[src/rtl/mmio_interconnect.sv]
// mmio_interconnect: decodes CPU data-port accesses onto N_CH synchronous-read
// memory channels and a small control register block (CTRL, STATUS, WCNT[k]).
// Reads take two cycles (stall, then data); writes complete in one cycle.
// Ports:
//   clk, reset (async, active-low)
//   cpu_adr/cpu_wdata/cpu_we/cpu_re -> CPU request; cpu_rdata/cpu_ready <- response
//   ch_adr/ch_wdata/ch_we -> shared channel request; ch_rdata <- flat channel read data
//   vga  : CTRL bit0 show flag
//   err  : sticky unmapped/conflicting-access flag (STATUS bit0)
module mmio_interconnect #(
  parameter int unsigned       DATA_W    = 24,
  parameter int unsigned       ADDR_W    = 24,
  parameter int unsigned       N_CH      = 3,
  parameter int unsigned       CH_AW     = 18,
  parameter logic [ADDR_W-1:0] CH_BASE   = 24'h040000,
  parameter logic [ADDR_W-1:0] CTRL_BASE = 24'h000000,
  parameter int unsigned       CNT_W     = 16
) (
  input  logic                   clk,
  input  logic                   reset,
  input  logic [ADDR_W-1:0]      cpu_adr,
  input  logic [DATA_W-1:0]      cpu_wdata,
  input  logic                   cpu_we,
  input  logic                   cpu_re,
  output logic [DATA_W-1:0]      cpu_rdata,
  output logic                   cpu_ready,
  output logic [CH_AW-1:0]       ch_adr,
  output logic [DATA_W-1:0]      ch_wdata,
  output logic [N_CH-1:0]        ch_we,
  input  logic [N_CH*DATA_W-1:0] ch_rdata,
  output logic                   vga,
  output logic                   err
);

  localparam int unsigned IDX_W  = (N_CH > 1) ? $clog2(N_CH) : 1;
  localparam int unsigned CTRL_N = 2 + N_CH;
  localparam int unsigned COFF_W = 4;
  localparam longint unsigned TOP_END = longint'(CH_BASE) + (longint'(N_CH) << CH_AW);

  // Reject configurations whose channel map would wrap or exceed supported sizes.
  if (N_CH < 1 || N_CH > 8 || CH_AW >= ADDR_W || CNT_W > DATA_W ||
      TOP_END > (64'd1 << ADDR_W)) begin : g_bad_cfg
    $error("mmio_interconnect: illegal parameter set");
  end

  typedef enum logic {ST_IDLE, ST_RWAIT} state_t;

  state_t              state_q, state_d;
  logic [DATA_W-1:0]   rdata_q, rdata_d;
  logic                rd_is_ch_q, rd_is_ch_d;
  logic                rd_is_ctrl_q, rd_is_ctrl_d;
  logic [IDX_W-1:0]    rd_idx_q, rd_idx_d;
  logic [COFF_W-1:0]   rd_off_q, rd_off_d;
  logic                vga_q, vga_d;
  logic                err_q, err_d;
  logic [CNT_W-1:0]    wcnt_q [N_CH];
  logic [CNT_W-1:0]    wcnt_d [N_CH];

  logic [ADDR_W:0]     ch_diff, ctrl_diff;
  logic [ADDR_W-1:0]   ch_off, ch_idx_full;
  logic [IDX_W-1:0]    ch_idx;
  logic [COFF_W-1:0]   ctrl_off;
  logic                hit_any_ch, hit_ctrl, unmapped, wr_ctrl, err_evt;
  logic [N_CH-1:0]     hit_ch, ch_we_c;
  logic [DATA_W-1:0]   ch_rd, ctrl_rd, rd_mux;

  // Region decode; the extra MSB of each difference flags addresses below the base.
  always_comb begin
    ch_diff     = {1'b0, cpu_adr} - {1'b0, CH_BASE};
    ch_off      = ch_diff[ADDR_W-1:0];
    ch_idx_full = ch_off >> CH_AW;
    hit_any_ch  = !ch_diff[ADDR_W] && (ch_idx_full < ADDR_W'(N_CH));
    ch_idx      = IDX_W'(ch_idx_full);
    for (int k = 0; k < N_CH; k++) begin
      hit_ch[k] = hit_any_ch && (ch_idx_full == ADDR_W'(k));
    end
    ctrl_diff = {1'b0, cpu_adr} - {1'b0, CTRL_BASE};
    hit_ctrl  = !ctrl_diff[ADDR_W] && (ctrl_diff[ADDR_W-1:0] < ADDR_W'(CTRL_N));
    ctrl_off  = COFF_W'(ctrl_diff[ADDR_W-1:0]);
    unmapped  = !hit_any_ch && !hit_ctrl;
    ch_we_c   = cpu_we ? hit_ch : '0;
  end

  // Read data selection from the target captured at the start of the read.
  always_comb begin
    ch_rd   = '0;
    ctrl_rd = '0;
    for (int k = 0; k < N_CH; k++) begin
      if (rd_idx_q == IDX_W'(k)) ch_rd = ch_rdata[k*DATA_W +: DATA_W];
    end
    if (rd_off_q == COFF_W'(0)) begin
      ctrl_rd[0] = vga_q;
    end else if (rd_off_q == COFF_W'(1)) begin
      ctrl_rd[0] = err_q;
    end else begin
      for (int k = 0; k < N_CH; k++) begin
        if (rd_off_q == COFF_W'(k + 2)) ctrl_rd = DATA_W'(wcnt_q[k]);
      end
    end
    if (rd_is_ch_q)        rd_mux = ch_rd;
    else if (rd_is_ctrl_q) rd_mux = ctrl_rd;
    else                   rd_mux = '0;
  end

  // Next-state: read FSM, control registers, error flag and write counters.
  always_comb begin
    state_d      = state_q;
    rdata_d      = rdata_q;
    rd_is_ch_d   = rd_is_ch_q;
    rd_is_ctrl_d = rd_is_ctrl_q;
    rd_idx_d     = rd_idx_q;
    rd_off_d     = rd_off_q;
    vga_d        = vga_q;
    err_d        = err_q;
    for (int k = 0; k < N_CH; k++) wcnt_d[k] = wcnt_q[k];

    case (state_q)
      ST_IDLE: begin
        if (cpu_re && !cpu_we) begin
          state_d      = ST_RWAIT;
          rd_is_ch_d   = hit_any_ch;
          rd_is_ctrl_d = hit_ctrl;
          rd_idx_d     = ch_idx;
          rd_off_d     = ctrl_off;
        end
      end
      ST_RWAIT: begin
        state_d = ST_IDLE;
        rdata_d = rd_mux;
      end
      default: state_d = ST_IDLE;
    endcase

    wr_ctrl = cpu_we && hit_ctrl;
    if (wr_ctrl && ctrl_off == COFF_W'(0)) vga_d = cpu_wdata[0];

    // A read is only an access event on its first (IDLE) cycle; set beats clear.
    err_evt = (cpu_we && cpu_re) ||
              (unmapped && (cpu_we || (cpu_re && state_q == ST_IDLE)));
    if (wr_ctrl && ctrl_off == COFF_W'(1) && cpu_wdata[0]) err_d = 1'b0;
    if (err_evt) err_d = 1'b1;

    for (int k = 0; k < N_CH; k++) begin
      if (wr_ctrl && ctrl_off == COFF_W'(k + 2)) wcnt_d[k] = '0;
      else if (ch_we_c[k] && wcnt_q[k] != '1)     wcnt_d[k] = wcnt_q[k] + CNT_W'(1);
    end
  end

  always_ff @(posedge clk or negedge reset) begin
    if (!reset) begin
      state_q      <= ST_IDLE;
      rdata_q      <= '0;
      rd_is_ch_q   <= 1'b0;
      rd_is_ctrl_q <= 1'b0;
      rd_idx_q     <= '0;
      rd_off_q     <= '0;
      vga_q        <= 1'b0;
      err_q        <= 1'b0;
      for (int k = 0; k < N_CH; k++) wcnt_q[k] <= '0;
    end else begin
      state_q      <= state_d;
      rdata_q      <= rdata_d;
      rd_is_ch_q   <= rd_is_ch_d;
      rd_is_ctrl_q <= rd_is_ctrl_d;
      rd_idx_q     <= rd_idx_d;
      rd_off_q     <= rd_off_d;
      vga_q        <= vga_d;
      err_q        <= err_d;
      for (int k = 0; k < N_CH; k++) wcnt_q[k] <= wcnt_d[k];
    end
  end

  // Stall only on the first cycle of a read; data is live in RWAIT, then held.
  assign cpu_ready = !(reset && state_q == ST_IDLE && cpu_re && !cpu_we);
  assign cpu_rdata = (state_q == ST_RWAIT) ? rd_mux : rdata_q;
  assign ch_adr    = ch_off[CH_AW-1:0];
  assign ch_wdata  = cpu_wdata;
  assign ch_we     = reset ? ch_we_c : '0;
  assign vga       = vga_q;
  assign err       = err_q;

endmodule

[config.mk]
export PLATFORM = asap7
export DESIGN_NAME = mmio_interconnect
export DESIGN_NICKNAME = d
export VERILOG_FILES = /design/src/rtl/mmio_interconnect.sv
export SDC_FILE = /design/constraint.sdc
export NUM_CORES = 1
export LEC_CHECK = 0
export BUFFER_PORTS_ARGS = -buffer_cell BUFx2_ASAP7_75t_R
export CAP_MARGIN = 20
export CORE_MARGIN = 1.5
export CORE_UTILIZATION = 53
export CORNER = TC
export DETAILED_ROUTE_END_ITERATION = 10
export HOLD_SLACK_MARGIN = 12.0
export PLACE_DENSITY = 0.78
export SYNTH_ARGS = -nofsm -noshare
export SYNTH_HDL_FRONTEND = slang
export SYNTH_SLANG_ARGS = --single-unit
[constraint.sdc]
# times in ps, capacitances in fF
create_clock -name clk -period 420 [get_ports clk]
set_input_delay 21 -clock clk [delete_from_list [all_inputs] [get_ports clk]]
set_output_delay 21 -clock clk [all_outputs]
set_load 1 [all_outputs]
==> results.toml, run 1 <==
[global_routing]
grt_max_degree = 41
vias_in_the_first_global_route = 6308
overall_routing_resource_usage_pct = 10.7
grt_pass1_wl_microns = 3210
global_route.overflow_total = 0

[place]
io_buffers = 149
pre_cts_slack_ps = 58.5
routability_congestion = 0.608
detailed_place_hpwl_microns = 1560

[timing]
hold-worst-slack_ps = 13.9
fin_tns_setup_ps = 0
tightest_slew_ps = 165
period_needed_ps = 395
rsz_0062_raised_after_global_routing = "no"
achievable-frequency_ghz = 2.53
setup_viol_count_final = 0
max_slew_margin_pct = 48.3
clock-skew-final_ps = 4.54
finalWorstSetupSlack_ps = 25.1
slew_viol_final = 0
min_period_over_period_pct = 94.0
hold_violations = 0

[power_and_ir_drop]
power.density_nw_per_um2 = 7450
cell_internal_pwr_mw = 0.454
switchingPower_mw = 0.282
total_power_mw = 0.737
netSwitchingFraction_pct = 38.3
power.share.clock_pct = 19.9
highest_ir_drop_seen_on_vdd_uv = 2390
p_seq_share_pct = 37.3
p_leak_nw = 75.8
comb_power_share_pct = 42.8

[layout]
n_antenna_cell = 0
fraction_of_layout_instances_using_a_drive_strength_above_1_pct = 43.7
multi_input_comb_area_sq_um = 41.4
synthToLayoutAreaGrowth_pct = 22.8
fin_util_pct = 66.1
layout.filler_cells = 765
regArea_sq_um = 31.5
final_nets = 948

[logic_synthesis]
yosys_register_bits = 83
synthesis.yosys.warnings = 1
synthAdderAreaFrac_pct = 0
post_synth_xor_area_fraction_pct = 1.19
synth_top_area_share_pct = 39.1
postSynthAreaPerCell_sq_um = 0.138
async_flop_share_pct = 100
postSynthCellCount = 583
most_instantiated_flip_flop_cell_in_the_synthesis_netlist = "DFFASRHQNx1"
synth-seq-area-share_pct = 39.1
synthTopCellsByArea = "DFFASRHQNx1 (39%), BUFx2 (6.1%), OAI21x1 (4.6%)"
synth-simple-area-share_pct = 22.1
dominant_combinational_cell_family_by_area_after_synthesis = "compound AO/OA/AOI/OAI gates"
synthDistinctLibCells = 36
yosysTopAreaCell = "DFFASRHQNx1"
compound_gate_fraction_of_synth_area_pct = 28.1
syn_area_sq_um = 80.5

[clock_network]
clock_latency_ps = 66
path_clk_slew_ps = 26
cts.htree.levels = 3
clock_sink_count = 83
cts_root_buffer = "BUFx4"
cts-root-to-sink-buffers = 2
number_of_cts_inserted_buffers = 9
tritoncts = "built"
postCtsSetupBuffers = 0

[critical_path]
timing.critical_path.max_delay_family = "compound AO/OA/AOI/OAI gates"
crit_path_end_kind = "primary output"
worstSetupStartpoint = "rd_off_q[2]"
critical_path.startpoint_type = "flip-flop"
worst-endpoint-arrival_ps = 374
critical_path.cell_chain = "INVx1 -> OR4x1 -> OA222x2 -> OAI22x1 -> OA21x2 -> BUFx2"
worstPathRequired_ps = 399
timing.critical_path.slowest_cell_delay_ps = 84
timing.critical_path.buf_inv = 2
critPathMaxFanout = 16
r2r_start = "wcnt_q[33]"
crit_slowest_cell = "OR4x1"
critical_setup_path_kind = "reg2out"

[floorplan]
fp.dieArea_sq_um = 235
floorplan.die.width_microns = 15.3
rows = 45
chipHeight_microns = 15.3
placeableCoreArea_sq_um = 150
ioPinCount = 196
start_util_pct = 53.8

[status]
run_status = "completed"

[route]
routed_wire_length_per_instance_microns = 2.32
detailroute.via_count = 6935
final_antenna_violating_net_count = 0
first_iter_violations = 290
drc_errors = 0
detail_route.vias_per_cell = 7.55
drtPass1Iterations = 3
totalWireLength_microns = 2130

[flow_run]
cap_viol_max_count = 0

[worst_hold_path]
min_from = "ch_rdata[33]"
tightest_hold_check_type = "in2reg"
[synthesized netlist by cell type, drive strengths merged, types with 6 or more instances]
cell type	instances
AND2	40
NOR2	17
AO22	17
NAND2	29
OR2	18
OAI22	16
AOI22	15
BUF	76
OA211	13
OA222	15
OA21	27
OAI21	32
AND3	19
OR4	27
OR3	30
INV	37
DFFASRHQN	83
AO21	39
OR5	6
[per-stage QoR]
stage / std cells / cell area, sq um
after global routing: 919 / 98.9
after CTS: 918 / 98.9
after floorplan: 665 / 84.1
after global placement: 837 / 92.4
after detailed placement: 837 / 92.4
final: 919 / 98.9
[metal layers]
| layer | routed length [microns] | share of wire [%] | global-route usage, % | up-vias |
|---|---|---|---|---|
| M7 | 0 | 0 | 0 | - |
| M6 | 1 | 0.047 | 0.109 | 0 |
| M5 | 145 | 6.8 | 4.68 | 8 |
| M4 | 292 | 14 | 2.73 | 128 |
| M3 | 962 | 45 | 20.3 | 643 |
| M2 | 727 | 34 | 24.8 | 3677 |
| M1 | - | - | - | 2479 |
[cells by family (layout without fill, tap and decap cells)]
family          Yosys count  in the layout
compound gates          187            187
xor+xnor                  6              6
buf+inv                 113            277
flops                    83             83
other cells               1             83
simple gates            193            193
[final timing paths]
kind,to,slack (ps),depth (start not counted)
worst max-delay path,cpu_rdata[8],25,6
worst min-delay path,rdata_q[9],14,5
min in group asynchronous,wcnt_q[5],25,4
max in group asynchronous,rdata_q[19],343,4
worst min register to register,rdata_q[4],65,2
worst max register to register,wcnt_q[36],54,6
[worst register-to-register path: stages, from the launching register on]
cell	delay [ps]
DFFASRHQNx1	82
OR3x2	54
OR4x1	60
OAI21x1	76
BUFx3	44
OAI21x1	14
AOI21x1	18
[what timing repair did]
item,in CTS,in global routing
gates resized for setup,0,0
hold buffers,65,1
endpoints found under the hold margin,53,1
[state kept, by name, summed over array words and instances (netlist names)]
signal        count
rd_is_ctrl_q      1
rd_off_q          4
state_q           1
err               1
wcnt_q           48
rd_idx_q          2
vga               1
rdata_q          24
rd_is_ch_q        1
[cell usage in the layout, fill, tap and decap left out, types with 2 or more instances in the layout]
master       count
BUFx2          215
DFFASRHQNx1     83
TIEHIx1         83
AND2x2          40
AO21x1          39
INVx1           37
OAI21x1         32
NAND2x1         29
OR3x1           29
OA21x2          27
OR4x1           26
AND3x1          19
OR2x2           18
NOR2x1          17
AO22x1          17
OAI22x1         16
AOI22x1         15
OA222x2         15
OA211x2         13
BUFx4            9
BUFx3            9
OR5x1            6
XOR2x2           5
AO221x1          5
AOI21x1          4
NOR3x1           3
AND4x1           2
AOI211x1         2
INVx4            2
INVx3            2
[cell type report]
cell class | count | share of cell area (%)
multi-input combinational | 386 | 41.9
sequential | 83 | 31.8
timing repair buffer | 224 | 16.6
tie | 83 | 3.67
tap | 90 | 2.65
inverter | 37 | 1.64
clock buffer | 11 | 1.31
clock inverter | 5 | 0.427
[power by group through the flow]
stage                     Sequential, mW  Combinational (mW)  Clock, mW
final                              0.275               0.315      0.147
after CTS                          0.274               0.312      0.148
after floorplan                    0.272               0.248          0
after detailed placement           0.281               0.296          0
after global placement             0.279               0.292          0
after global routing               0.277               0.328      0.156
(Power assumes the default switching activity.)
==> inputs of run 2 (changes only) <==
CORE_UTILIZATION = 48   (was 53)
PLACE_DENSITY = 0.75   (was 0.78)
RECOVER_POWER = 100   (was unset)
clock period = 320 ps   (was 420 ps; I/O delays follow)
==> run 2 against run 1 <==
Compared with the run above: the flow now finishes with violations (negative setup slack); first-iteration DRC count decreased by 31%; flip-flop and latch count unchanged; clock skew about the same; non-clock buffer count increased by 73; sequential power increased by 23%; combinational power increased by 60%; clock-buffer cell count decreased by 2; via count increased by 4.3%; cell count increased by 8.5%.
==> results.toml, run 2 (same netlist as run 1, synthesis figures left out) <==
[clock_network]
cts.htree.levels = 3
tritoncts = "built"
clock_sink_count = 83
cts-root-to-sink-buffers = 2
clock_latency_ps = 66
number_of_cts_inserted_buffers = 9
path_clk_slew_ps = 28
cts_root_buffer = "BUFx4"

[power_and_ir_drop]
p_leak_nw = 88.2
power.density_nw_per_um2 = 9650
highest_ir_drop_seen_on_vdd_uv = 3550

[layout]
n_antenna_cell = 0
multi_input_comb_area_sq_um = 41.8
synthToLayoutAreaGrowth_pct = 31.8
layout.filler_cells = 809
max_flop_register = "wcnt_q"
mostFrequentLayoutCell = "BUFx2"
final_nets = 1022
top_flop_regs = "wcnt_q (48), rdata_q (24), rd_off_q (4)"
fraction_of_layout_instances_using_a_drive_strength_above_1_pct = 48.6
fin_util_pct = 64.8
regArea_sq_um = 31.5
most-common-layout-cells = "BUFx2 (224), DFFASRHQNx1 (83), TIEHIx1 (83)"
max_ffs_per_register = 48

[place]
routability_congestion = 0.572
io_buffers = 149
detailed_place_hpwl_microns = 1670

[flow_run]
cap_viol_max_count = 0

[floorplan]
fp.dieArea_sq_um = 254
rows = 47
ioPinCount = 196
chipHeight_microns = 16.0
floorplan.die.width_microns = 16.0
placeableCoreArea_sq_um = 164
start_util_pct = 49.2

[timing]
setup_viol_count_final = 27
hold_violations = 0
achievable-frequency_ghz = 2.90
clock-skew-final_ps = 4.58
finalWorstSetupSlack_ps = -25.3
rsz_0062_raised_after_global_routing = "yes"
slew_viol_final = 0
period_needed_ps = 345
fin_tns_setup_ps = -464
min_period_over_period_pct = 108
max_slew_margin_pct = 52.4
tightest_slew_ps = 152

[route]
routed_wire_length_per_instance_microns = 2.25
totalWireLength_microns = 2250
detailroute.via_count = 7236
drc_errors = 0
first_iter_violations = 201
final_antenna_violating_net_count = 0
drtPass1Iterations = 4
detail_route.vias_per_cell = 7.26

[critical_path]
critical_path.startpoint_type = "flip-flop"
critical_setup_path_kind = "reg2out"
worst-endpoint-arrival_ps = 329
crit_path_end_kind = "primary output"
critPathMaxFanout = 8
worstPathRequired_ps = 304

[global_routing]
grt_pass1_wl_microns = 3330
overall_routing_resource_usage_pct = 10.3
global_route.overflow_total = 0
vias_in_the_first_global_route = 6571
grt_max_degree = 32

[status]
failed_checks = "negative setup slack"
run_status = "complete, but fails checks"

[worst_hold_path]
tightest_hold_check_type = "in2reg"
## run 2: cell count changes in the layout (fill, tap and decap cells not counted), moves of 2 or more
cell    change
BUFx3      +54
AND2x4      +3
AO22x1      -3
INVx6       +2
BUFx6f      +9
AO22x2      +3
AND2x2      -3
BUFx2       +9
## run 2: per-stage QoR
| stage | total power, mW | setup slack [ps] | std cells | hold WS [ps] | area [sq um] |
|---|---|---|---|---|---|
| floorplan | 0.683 | 1.41 | 665 | -5.16 | 84.1 |
| global placement | 0.786 | 17.5 | 882 | 32.0 | 96.3 |
| detailed placement | 0.792 | 13.7 | 882 | 32.0 | 96.3 |
| CTS | 1.01 | -22.7 | 991 | 12.0 | 105 |
| global route | 1.05 | -38.6 | 997 | 12.2 | 106 |
| finish | 1.02 | -25.3 | 997 | 13.3 | 106 |
## run 2: worst max-delay path, cell delays in order (launching register included)
cell	delay (ps)
DFFASRHQNx1	74
INVx1	13
OR4x1	49
BUFx6f	26
OA222x2	37
OAI22x1	16
OA21x2	28
BUFx3	18
## run 2: where the power goes
part	internal, mW	switching (mW)	total [mW]
clock network	0.0624	0.119	0.181
logic	0.256	0.248	0.504
registers	0.311	0.0280	0.339
## run 2: path summary, 6_finish.rpt
check	startpoint	endpoint	slack, ps	cells after the start
worst max-delay path	rd_off_q[0]	cpu_rdata[6]	-25	7
worst max register to register	wcnt_q[37]	wcnt_q[35]	-6	6
worst min register to register	rdata_q[13]	rdata_q[13]	66	2
max in group asynchronous	reset	rdata_q[22]	240	4
min in group asynchronous	reset	wcnt_q[3]	21	4
worst min-delay path	ch_rdata[54]	rdata_q[6]	13	5
## run 2: metal layers
layer  track usage (%)  up-vias  wire length [microns]
M5                2.98        6                    109
M1                   -     2628                      -
M3                20.9      649                   1070
M4                3.10      122                    326
M2                22.9     3831                    739
M6              0.0759        0                      0
M7                   0        -                      0
## run 2: final cells by class
type,instances,area share (%)
Timing Repair Buffer,297,21.9
Multi-Input combinational cell,387,39.4
Tap cell,94,2.58
Clock buffer,9,0.866
Clock inverter,7,0.605
Inverter,37,1.55
Sequential cell,83,29.7
Tie cell,83,3.42
## run 2: repair_timing
action                                  in CTS  in global routing
gates resized for setup                     26                 26
hold endpoints to repair                    50                  1
gates cloned                                 2                  2
hold buffers                                78                  1
setup buffers                               13                  3
endpoints found under the setup margin      24                 25
pin swaps                                   16                  5
==> inputs of run 3 (changes only) <==
CORE_UTILIZATION = 57   (was 48)
PLACE_DENSITY = 0.84   (was 0.75)
REMOVE_ABC_BUFFERS = 1   (was unset)
clock period = 400 ps   (was 320 ps; I/O delays follow)
==> run 3 against run 2 <==
Compared with the run above: the run now ends clean; wire length down 5.9%; die area fell by 13%; cell area shrank 6.8%; via count shrank 5.2%; total power decreased by 24%; global-route usage is 1.0 points higher; hold slack got worse by 0.52 ps; critical path depth decreased by 1; critical endpoint is now cpu_rdata[3].
==> results.toml, run 3 (same netlist as run 1, synthesis figures left out) <==
[status]
run_status = "completed"

[timing]
achievable-frequency_ghz = 2.56
max_slew_margin_pct = 7.74
period_needed_ps = 391
clock-skew-final_ps = 5.79
min_period_over_period_pct = 97.8
rsz_0062_raised_after_global_routing = "no"
hold_violations = 0
fin_tns_setup_ps = 0
finalWorstSetupSlack_ps = 8.93
slew_viol_final = 0
setup_viol_count_final = 0
tightest_slew_ps = 295

[floorplan]
floorplan.die.width_microns = 14.9
fp.dieArea_sq_um = 222
placeableCoreArea_sq_um = 137
rows = 43
start_util_pct = 58.7
ioPinCount = 196
chipHeight_microns = 14.9

[power_and_ir_drop]
power.density_nw_per_um2 = 7900
highest_ir_drop_seen_on_vdd_uv = 3360
total_power_mw = 0.782
p_leak_nw = 75.9

[layout]
fin_util_pct = 72.1
max_ffs_per_register = 48
final_nets = 949
synthToLayoutAreaGrowth_pct = 22.8
top_flop_regs = "wcnt_q (48), rdata_q (24), rd_off_q (4)"
n_antenna_cell = 0
most-common-layout-cells = "BUFx2 (223), DFFASRHQNx1 (83), TIEHIx1 (83)"
finish.instance_area_sq_um = 98.9
fraction_of_layout_instances_using_a_drive_strength_above_1_pct = 43.6
mostFrequentLayoutCell = "BUFx2"
max_flop_register = "wcnt_q"

[global_routing]
grt_pass1_wl_microns = 3290
global_route.overflow_total = 0
overall_routing_resource_usage_pct = 11.3
vias_in_the_first_global_route = 6273
grt_max_degree = 66

[clock_network]
tritoncts = "built"
clock_latency_ps = 66
number_of_cts_inserted_buffers = 9
path_clk_slew_ps = 27
cts.htree.levels = 3
cts-root-to-sink-buffers = 2
cts_root_buffer = "BUFx4"
clock_sink_count = 83

[place]
routability_congestion = 0.580
detailed_place_hpwl_microns = 1550
placement.cell_area_sq_um = 92.3
io_buffers = 149
pre_cts_slack_ps = 58.5

[critical_path]
worstPathRequired_ps = 380
critPathMaxFanout = 16
critical_path_depth = 6
timing.critical_path.buf_inv = 2
critical_setup_path_kind = "reg2out"
timing.critical_path.max_delay_family = "compound AO/OA/AOI/OAI gates"
worst-endpoint-arrival_ps = 371
worstRegToRegCells = 6
critical_path.cell_chain = "INVx1 -> OR4x1 -> OA222x2 -> OAI22x1 -> OA21x2 -> BUFx2"
minimum_setup_slack_among_reg_to_reg_paths_ps = 37
timing.critical_path.slowest_cell_delay_ps = 80
crit_slowest_cell = "OR4x1"
crit_path_end_kind = "primary output"
critical_path.startpoint_type = "flip-flop"

[route]
wl_m4_microns = 278
first_iter_violations = 150
wl_m2_microns = 707
detail_route.vias_per_cell = 7.49
drc_errors = 0
highest_metal_layer_used_by_the_detailed_router = "M6"
final_antenna_violating_net_count = 0
wl_m3_microns = 995
routed_wire_length_per_instance_microns = 2.31
totalWireLength_microns = 2120
drtPass1Iterations = 4
detailroute.via_count = 6861

[worst_hold_path]
tightest_hold_check_type = "in2async"

[flow_run]
cap_viol_max_count = 0
-- run 3: cell count changes in the layout (fill, tap and decap cells not counted), moves of 2 or more --
cell,change
BUFx3,-59
AND2x2,+3
INVx3,-3
INVx6,-2
AO22x1,+3
BUFx10,+3
AO22x2,-3
BUFx6f,-9
AND2x4,-3
-- run 3: stage by stage --
step                      hold slack (ps)  instances
after floorplan                     -1.16        589
after global placement               40.1        833
after detailed placement             40.1        833
after CTS                            12.1        915
after global routing                 12.8        916
final                                12.8        916
-- run 3: area by class of cell --
class / count / area [sq um]
multi-input cells: 386 / 41.4
fillers: 665 / 38.4
well taps: 86 / 2.51
tie cells: 83 / 3.63
repair buffers: 225 / 16.5
flip-flops and latches: 83 / 31.5
clock inverters: 2 / 0.175
clock buffers: 14 / 1.68
inverters: 37 / 1.63
-- run 3: report_power, final --
part           internal [mW]  switching [mW]  leakage (nW)
clock                 0.0790          0.0842          2.34
combinational          0.161           0.168          58.2
sequential             0.249          0.0406          15.3
-- run 3: what timing repair did --
item,CTS,global route
hold endpoints to repair,52,1
setup buffers,0,0
hold buffers,66,1
gates resized for setup,0,1
setup endpoints to repair,0,1
-- run 3: path summary, 6_finish.rpt --
check	start	to
setup / recovery	rd_off_q[2]	cpu_rdata[3]
hold / removal	reset	wcnt_q[18]
setup reg to reg	wcnt_q[33]	wcnt_q[34]
hold reg to reg	rdata_q[1]	rdata_q[1]
max in group asynchronous	reset	wcnt_q[22]
min in group clk	ch_rdata[33]	rdata_q[9]
-- run 3: worst register-to-register path: stages, from the launching register on --
cell	delay (ps)
DFFASRHQNx1	83
OR3x1	55
OR4x1	65
OAI21x1	59
BUFx2	44
OAI21x1	12
OA211x2	37
-- run 3: metal layers --
metal	up-vias	track usage, %
M4	111	3.93
M1	2481	-
M2	3608	25.2
M6	0	1.33
M3	631	21.8
M5	30	3.49
M7	-	0
